### config.mk
export PLATFORM = ihp-sg13g2
export DESIGN_NAME = univ_shift_reg_flat
export DESIGN_NICKNAME = d
export VERILOG_FILES = /design/src/rtl/univ_shift_reg_pkg.sv /design/src/rtl/univ_shift_reg_if.sv /design/src/rtl/univ_shift_reg_shift_unit.sv /design/src/rtl/univ_shift_reg.sv /design/src/flat_wrapper.sv
export SDC_FILE = /design/constraint.sdc
export NUM_CORES = 1
export LEC_CHECK = 0
export BUFFER_PORTS_ARGS = -buffer_cell sg13g2_buf_2
export CAP_MARGIN = 20
export CORE_ASPECT_RATIO = 0.8
export CORE_MARGIN = 20
export CORE_UTILIZATION = 64
export DETAILED_ROUTE_END_ITERATION = 8
export GPL_TIMING_DRIVEN = 0
export PLACE_DENSITY = 0.88
export SLEW_MARGIN = 25
export SYNTH_ARGS = -nofsm -noshare
export SYNTH_HDL_FRONTEND = slang
export SYNTH_SLANG_ARGS = --single-unit
export TNS_END_PERCENT = 50
### constraint.sdc
create_clock -name clk -period 2.7 [get_ports clk]
set_clock_uncertainty 0.1 [all_clocks]
set_input_delay 0.135 -clock clk [delete_from_list [all_inputs] [get_ports clk]]
set_output_delay 0.135 -clock clk [all_outputs]
set_load 0.005 [all_outputs]
### src/rtl/univ_shift_reg_pkg.sv
// univ_shift_reg_pkg: shared op, direction and state encodings
package univ_shift_reg_pkg;
  localparam logic [1:0] OP_HOLD = 2'b00;
  localparam logic [1:0] OP_ROT = 2'b01;
  localparam logic [1:0] OP_LSH = 2'b10;
  localparam logic [1:0] OP_ASH = 2'b11;
  localparam logic DIR_LEFT = 1'b0;
  localparam logic DIR_RIGHT = 1'b1;
  typedef enum logic {ST_IDLE, ST_RUN} state_t;
endpackage

### src/rtl/univ_shift_reg_if.sv
// univ_shift_reg_if: control and status bundle of the universal shift register
interface univ_shift_reg_if #(
  parameter int WIDTH = 8,
  parameter int AMT_W = $clog2(WIDTH),
  parameter int CNT_W = 8
);
  logic load_n;
  logic [WIDTH-1:0] data_in;
  logic [1:0] op;
  logic dir;
  logic [AMT_W-1:0] amount;
  logic step_en;
  logic run;
  logic [CNT_W-1:0] count_in;
  logic [WIDTH-1:0] q;
  logic serial_out;
  logic busy;
  logic done;
  modport master (
    output load_n, data_in, op, dir, amount, step_en, run, count_in,
    input q, serial_out, busy, done
  );
  modport slave (
    input load_n, data_in, op, dir, amount, step_en, run, count_in,
    output q, serial_out, busy, done
  );
endinterface

### src/rtl/univ_shift_reg_shift_unit.sv
// shift_unit: one combinational rotate/shift step plus the bit moved out
module shift_unit
  import univ_shift_reg_pkg::*;
#(
  parameter int WIDTH = 8,
  parameter int AMT_W = $clog2(WIDTH)
) (
  input logic [WIDTH-1:0] q,
  input logic [1:0] op,
  input logic dir,
  input logic [AMT_W-1:0] amount,
  output logic [WIDTH-1:0] nxt,
  output logic out_bit,
  output logic moved
);
  logic [AMT_W-1:0] kr, km1;
  logic [2*WIDTH-1:0] rot_r, rot_l;
  logic signed [WIDTH-1:0] sq;
  logic [WIDTH-1:0] asr, oq_r, oq_l;
  always_comb begin
    kr = AMT_W'(amount % WIDTH);
    km1 = amount - AMT_W'(1);
    rot_r = {q, q} >> kr;
    rot_l = {q, q} << kr;
    sq = q;
    asr = sq >>> amount;
    // the bit that leaves last sits at k-1 from the outgoing edge; beyond it only fill bits leave
    oq_r = q >> km1;
    oq_l = q << km1;
    moved = op != OP_HOLD && amount != '0;
    out_bit = dir == DIR_RIGHT ? oq_r[0] : oq_l[WIDTH-1];
    nxt = !moved ? q
        : op == OP_ROT ? (dir == DIR_RIGHT ? rot_r[WIDTH-1:0] : rot_l[2*WIDTH-1:WIDTH])
        : op == OP_ASH && dir == DIR_RIGHT ? asr
        : dir == DIR_RIGHT ? q >> amount : q << amount;
  end
endmodule

### src/rtl/univ_shift_reg.sv
// univ_shift_reg: register, single-step control and timed auto-run sequencer
module univ_shift_reg
  import univ_shift_reg_pkg::*;
#(
  parameter int WIDTH = 8,
  parameter int AMT_W = $clog2(WIDTH),
  parameter int CNT_W = 8,
  parameter int PERIOD = 4
) (
  input logic clk,
  input logic reset,
  univ_shift_reg_if.slave bus
);
  localparam int PRE_W = PERIOD > 1 ? $clog2(PERIOD) : 1;
  state_t state, state_nxt;
  logic [WIDTH-1:0] q, nxt;
  logic serial_out, done, out_bit, moved;
  logic [1:0] op_l;
  logic dir_l;
  logic [AMT_W-1:0] amt_l;
  logic [CNT_W-1:0] cnt;
  logic [PRE_W-1:0] pre;
  logic idle, tick, start, zero_run, step, last;
  shift_unit #(.WIDTH(WIDTH), .AMT_W(AMT_W)) u_shift (
    .q(q),
    .op(idle ? bus.op : op_l),
    .dir(idle ? bus.dir : dir_l),
    .amount(idle ? bus.amount : amt_l),
    .nxt(nxt),
    .out_bit(out_bit),
    .moved(moved)
  );
  always_comb begin
    idle = state == ST_IDLE;
    tick = !idle && pre == PRE_W'(PERIOD - 1);
    start = bus.load_n && idle && bus.run && bus.count_in != '0;
    zero_run = bus.load_n && idle && bus.run && bus.count_in == '0;
    step = bus.load_n && (idle ? bus.step_en && !bus.run : tick);
    last = bus.load_n && tick && cnt == CNT_W'(1);
    state_nxt = !bus.load_n || last ? ST_IDLE : start ? ST_RUN : state;
  end
  always_ff @(posedge clk or negedge reset) begin
    if (!reset) begin
      state <= ST_IDLE;
      q <= '0;
      serial_out <= 1'b0;
      done <= 1'b0;
      op_l <= OP_HOLD;
      dir_l <= DIR_LEFT;
      amt_l <= '0;
      cnt <= '0;
      pre <= '0;
    end else begin
      state <= state_nxt;
      done <= zero_run || last;
      q <= !bus.load_n ? bus.data_in : step ? nxt : q;
      if (step && moved) serial_out <= out_bit;
      if (start) {op_l, dir_l, amt_l, cnt} <= {bus.op, bus.dir, bus.amount, bus.count_in};
      else if (step && !idle) cnt <= cnt - CNT_W'(1);
      pre <= idle || tick ? '0 : pre + PRE_W'(1);
    end
  end
  assign bus.q = q;
  assign bus.serial_out = serial_out;
  assign bus.busy = !idle;
  assign bus.done = done;
endmodule

### src/flat_wrapper.sv
// flat-port wrapper written by rule: the top's interface ports become plain ports
module univ_shift_reg_flat import univ_shift_reg_pkg::*;
#(
  parameter int WIDTH = 8,
  parameter int AMT_W = $clog2(WIDTH),
  parameter int CNT_W = 8,
  parameter int PERIOD = 4
)
  (clk, reset, bus_load_n, bus_data_in, bus_op, bus_dir, bus_amount, bus_step_en, bus_run, bus_count_in, bus_q, bus_serial_out, bus_busy, bus_done);
  univ_shift_reg_if #(.WIDTH(WIDTH), .AMT_W(AMT_W), .CNT_W(CNT_W)) bus_i ();
  input logic clk;
  input logic reset;
  input wire logic [$bits(bus_i.load_n)-1:0] bus_load_n;
  input wire logic [$bits(bus_i.data_in)-1:0] bus_data_in;
  input wire logic [$bits(bus_i.op)-1:0] bus_op;
  input wire logic [$bits(bus_i.dir)-1:0] bus_dir;
  input wire logic [$bits(bus_i.amount)-1:0] bus_amount;
  input wire logic [$bits(bus_i.step_en)-1:0] bus_step_en;
  input wire logic [$bits(bus_i.run)-1:0] bus_run;
  input wire logic [$bits(bus_i.count_in)-1:0] bus_count_in;
  output wire logic [$bits(bus_i.q)-1:0] bus_q;
  output wire logic [$bits(bus_i.serial_out)-1:0] bus_serial_out;
  output wire logic [$bits(bus_i.busy)-1:0] bus_busy;
  output wire logic [$bits(bus_i.done)-1:0] bus_done;
  assign bus_i.load_n = bus_load_n;
  assign bus_i.data_in = bus_data_in;
  assign bus_i.op = bus_op;
  assign bus_i.dir = bus_dir;
  assign bus_i.amount = bus_amount;
  assign bus_i.step_en = bus_step_en;
  assign bus_i.run = bus_run;
  assign bus_i.count_in = bus_count_in;
  assign bus_q = bus_i.q;
  assign bus_serial_out = bus_i.serial_out;
  assign bus_busy = bus_i.busy;
  assign bus_done = bus_i.done;
  univ_shift_reg #(.WIDTH(WIDTH), .AMT_W(AMT_W), .CNT_W(CNT_W), .PERIOD(PERIOD)) u_core (.clk(clk), .reset(reset), .bus(bus_i));
endmodule
==> qor.yml, run 1 <==
status: "finished clean"
syn_nets: 326
register_area_um2: 1320
htree_levels: 2
critical_path.max_fanout: 8
clock_latency_ps: 200
worstHoldPathType: "input port to flop"
n_antenna_cell: 0
drc_errors: 0
setup_viol: 0
tightestPinTransition_ps: 385
routedWlPerCell_um: 30.5
metal4RoutedLength_um: 965
slowest_delay_ps: 280
cpMaxStageDelayCell: "dfrbpq_1"
p_leak_uw: 0.132
drt-pass1-iter-count: 5
finish.instance_area_um2: 5190
grt_pass1_vias: 2611
yosysWarnings: 1
post_cts_resize_count: 0
path_cells: "buf_8 > buf_1 > buf_2 > buf_1 > and2_1 > a22oi_1 > nor3_1 > a22oi_1 > a22oi_1 > a21o_1"
fillerInstances: 298
drv_fanout: 0
final_cell_mix: "buf_2, buf_1, dfrbpq_1"
fin_cells: 367
p_sw_uw: 335
synth-seq-cells: 27
critPathTopFamily: "compound AO/OA/AOI/OAI gates"
regToRegSetupSlack_ps: 690
startpoint_type: "flop"
slew-limit-headroom_pct: 84.6
grt_max_degree: 9
switching_share_pct: 27.7
cts_root_buffer: "buf_4"
endpoint_kind: "flop"
power_frac_seq_pct: 52.8
top_layer: "Metal5"
ios: 38
synthCells: 299
cts_max_path_buffers: 2
ant_nets: 0
syn_area_per_cell_um2: 15.3
die_y_um: 116
cp_data_required_time_ps: 2680
timing.hold.ws_ps: 14.3
critPathBufInv: 4
p_int_uw: 874
port_buffers: 37
tns_ps: 0
dieArea_um2: 15600
path_clk_slew_ps: 50
hold_buffers: 0
tap_cells: 0
yosysSeqAreaShare_pct: 28.9
synth_cell_types: 33
core_area_um2: 6760
wl_metal3_um: 5330
fmax_mhz: 498
drtIter0Drc: 216
rows: 19
gp_congestion: 0.507
syn_area_um2: 4580
wirelength_metal2_um: 4650
grt_pass1_wl_um: 17600
finalCritPeriodShare_pct: 74.3
cp.arrival_ps: 1990
final_util_pct: 76.8
synth_ff_type: "dfrbpq_1"
layout-drive-gt1-share_pct: 16.1
cts-buffers-inserted: 5
grt_antenna_before_repair: 0
dp_hpwl_um: 8980
finalMaxSlewViolations: 0
drv_cap: 0
period_needed_ps: 2010
finalWirelength_um: 11200
final_nets: 395
path_class: "flop to flop"
pwr-share-clk_pct: 13.1
die_w_um: 135
final_common_cell: "buf_2"
cts_tree: "built"
cp_common_cell: "a22oi_1"
via_count: 2723
grt_usage_pct: 10.0
avgViaCountPerCell: 7.42
ir_worst_vdd_mv: 2.03
rsz0062_at_grt: "false"
syn2layout_area_growth_pct: 13.2
initial_core_util_pct: 67.9
place_inst: 360
combinationalPowerShare_pct: 34.0
powerDensity_nw_per_um2: 233
cts_sinks: 27
post_dp_cell_area_um2: 5090
hold_violations: 0
postCtsSetupBuffers: 0
grt_remaining_overflow: 0
multi_input_area_um2: 2820
[power by group through the flow]
stage / registers [µW] / clock network (µW) / logic (µW)
floorplan: 634 / 0 / 280
global placement: 643 / 0 / 371
detailed placement: 646 / 0 / 396
CTS: 638 / 164 / 399
global route: 643 / 183 / 438
finish: 639 / 159 / 411
[worst paths after layout]
kind                                         to  depth (start not counted)            from
worst max-delay path            u_core.bus.q[6]                         10    u_core.state
worst max register to register  u_core.bus.q[6]                         10    u_core.state
min in group asynchronous       u_core.bus.q[5]                          2           reset
max in group asynchronous       u_core.bus.q[7]                          3           reset
worst min-delay path            u_core.bus.q[7]                          3  bus_data_in[7]
worst min register to register    u_core.pre[0]                          1   u_core.pre[0]
[worst register-to-register path: cells and delay by family (launching register included)]
kind | cells | stage delay [ps]
AOI/OAI and AO/OA | 4 | 620
buffers and inverters | 4 | 580
and+or+nand+nor | 2 | 300
DFF | 1 | 280
[final cells by class]
cell class	count	area share (%)
buffer	23	6.26
clock buffer	5	1.40
clock inverter	1	0.105
inverter	21	2.24
multi-input combinational	228	54.4
sequential	27	25.5
timing repair buffer	62	10.1
[layer usage]
layer / global-route usage, % / vias to the layer above
Metal5: 0 / -
Metal4: 0.177 / 30
Metal3: 17.2 / 189
Metal2: 23.2 / 1227
Metal1: - / 1277
[cell usage after synthesis (all sizes together), types with 3 or more instances]
master	number	area, µm²
nand2	18	131
o21ai	26	236
dfrbpq	27	1320
nor2b	11	99.8
nand4	3	32.7
a21oi	27	250
nand3	5	45.4
mux4	15	572
a21o	10	127
and2	12	109
mux2	21	381
nor4	6	65.3
a221oi	13	189
buf	23	325
nand2b	5	45.4
nor3	8	72.6
a22oi	17	184
or2	5	45.4
inv	21	116
nor2	20	152
[cell families (layout without fill, tap and decap cells)]
| logic type | count (synthesis) | count (layout) | share of synthesized area, % |
|---|---|---|---|
| compound gates | 93 | 93 | 21.5 |
| xor+xnor | 2 | 2 | 0.633 |
| buf+inv | 44 | 112 | 9.62 |
| flops | 27 | 27 | 28.9 |
| mux | 36 | 36 | 20.8 |
| simple gates | 97 | 97 | 18.6 |
[sequential cells by signal, indices dropped and copies added, names as in the netlist]
signal and count:
u_core.bus.q 8, u_core.cnt 8, u_core.amt_l 3, u_core.op_l 2, u_core.pre 2, u_core.bus.done 1, u_core.bus.serial_out 1, u_core.dir_l 1
u_core.state 1
[metrics by stage]
stage          setup slack [ps]  total power, µW
5_1_grt                     611             1260
3_3_place_gp               1140             1010
2_1_floorplan              1350              915
6_report                    694             1210
4_1_cts                     769             1200
3_5_place_dp                810             1040
Power figures use the tool's default switching activity.
==> inputs of run 2 (changes only) <==
- CORE_UTILIZATION: 64 -> 54
- PLACE_DENSITY: 0.88 -> 0.79
- clock period: 2.7 -> 1.7 ns (I/O delays scaled with it)
==> qor.yml, run 2 (synthesized netlist as in run 1, its figures left out) <==
powerDensity_nw_per_um2: 355
drt-pass1-iter-count: 4
core_area_um2: 8150
startpoint_type: "flop"
slowest_delay_ps: 230
drtIter0Drc: 210
worstHoldPathType: "input port to flop"
cp_common_cell: "a22oi_1"
hold_violations: 0
grt_max_degree: 9
tightestPinTransition_ps: 343
drv_cap: 0
grt_usage_pct: 9.09
reg2reg_to: "u_core.bus.q[6]"
regToRegSetupSlack_ps: 40
final_cell_mix: "buf_2, buf_1, o21ai_1, a21oi_1, dfrbpq_1"
final_util_pct: 67.8
path_class: "flop to flop"
slew-limit-headroom_pct: 86.3
tap_cells: 0
ant_nets: 0
routedWlPerCell_um: 30.7
die_w_um: 143
dp_hpwl_um: 9010
cts-buffers-inserted: 5
fmax_mhz: 603
final_nets: 416
finalWorstSetupSlack_ps: 41.9
drv_fanout: 0
cts_tree: "built"
cts_max_path_buffers: 2
port_buffers: 37
path_cells: "buf_8 > buf_4 > buf_2 > buf_4 > and2_1 > a22oi_1 > nor3_1 > a22oi_1 > a22oi_1 > a21o_1"
finalWirelength_um: 11900
initial_core_util_pct: 56.2
finalMaxSlewViolations: 0
avgViaCountPerCell: 7.23
die_y_um: 122
hp-start: "bus_op[0]"
grt_pass1_vias: 2763
grt_antenna_before_repair: 0
whs_path_depth: 2
cts_sinks: 27
place_inst: 360
period_needed_ps: 1660
dieArea_um2: 17500
power_uw: 1960
r2r_start: "u_core.state"
layout-drive-gt1-share_pct: 19.1
reg_top3: "u_core.bus.q: 8 flops, u_core.cnt: 8 flops, u_core.amt_l: 3 flops"
endpoint_kind: "flop"
syn2layout_area_growth_pct: 20.6
rows: 21
path_clk_slew_ps: 60
ios: 38
htree_levels: 2
grt_remaining_overflow: 0
final_common_cell: "buf_2"
via_count: 2806
p_leak_uw: 0.198
ir_worst_vdd_mv: 4.15
clock_latency_ps: 200
n_antenna_cell: 0
grt_pass1_wl_um: 18100
setup_viol: 0
cp_data_required_time_ps: 1690
critical_path.max_fanout: 8
finalCritPeriodShare_pct: 97.5
fin_cells: 388
cpMaxStageDelayCell: "dfrbpq_2"
cp.arrival_ps: 1650
cts_root_buffer: "buf_4"
holdPathEnd: "u_core.op_l[0]"
rsz0062_at_grt: "true"
dp_worst_setup_slack_ps: -412
gp_congestion: 0.510
status: "finished clean"
drc_errors: 0
rr_worst_depth: 10
-- run 2: changes by cell type in the layout (fill, tap and decap cells not counted), sizes merged --
cell,before,now
buf,89,99
dlygate4sd3,1,12
-- run 2: what timing repair did --
item / in CTS / in global routing
setup endpoints to repair: 21 / 19
resized for setup: 9 / 11
hold endpoints to repair: 12 / 0
hold buffers: 12 / 0
cloned: 0 / 0
pin swaps: 1 / 7
setup buffers: 3 / 7
-- run 2: how the worst max path moves through the flow --
stage                      start         endpoint  slack, ps  cells past startpoint
floorplan           u_core.state  u_core.bus.q[2]        350                      8
global placement    u_core.state  u_core.bus.q[6]        110                      8
detailed placement  u_core.state  u_core.bus.q[0]       -410                      9
CTS                 u_core.state  u_core.bus.q[0]          4                      9
global route        u_core.state  u_core.bus.q[1]        -20                     11
finish              u_core.state  u_core.bus.q[6]         40                     10
-- run 2: final cells by class --
cell class / instances / area, µm²
inverters: 21 / 116
plain buffers: 23 / 325
multi-input cells: 228 / 2850
fillers: 416 / 2620
clock buffers: 5 / 72.6
flip-flops and latches: 27 / 1320
repair buffers: 83 / 840
clock inverters: 1 / 5.44
-- run 2: worst max-delay path, delay by kind of cell, from the launching register on --
| family | cells | cell delay [ps] |
|---|---|---|
| DFF | 1 | 230 |
| buffers and inverters | 4 | 420 |
| and+or+nand+nor | 2 | 240 |
| AOI/OAI and AO/OA | 4 | 550 |
-- run 2: report_power, final --
part	internal [µW]	switching, µW	total, µW
Sequential	957	56.0	1010
Clock	111	148	259
Combinational	350	342	692
Total	1420	545	1960
-- run 2: layer usage --
| layer | GRT usage [%] | vias up | share of wire, % | routed length [µm] |
|---|---|---|---|---|
| Metal5 | 0.188 | - | 1.8 | 210 |
| Metal4 | 0.334 | 22 | 8.3 | 993 |
| Metal3 | 16.4 | 206 | 47 | 5650 |
| Metal2 | 19.7 | 1258 | 42 | 5050 |
| Metal1 | - | 1320 | - | - |
-- run 2: through the flow --
| step | TNS, ps | hold slack [ps] | cell area, µm² |
|---|---|---|---|
| 5_1_grt | -29.9 | 8.54 | 5530 |
| 6_report | 0 | 13.2 | 5530 |
| 3_5_place_dp | -2530 | 171 | 5090 |
| 4_1_cts | 0 | 3.08 | 5420 |
| 2_1_floorplan | 0 | 80.6 | 4580 |
| 3_3_place_gp | 0 | 158 | 4920 |
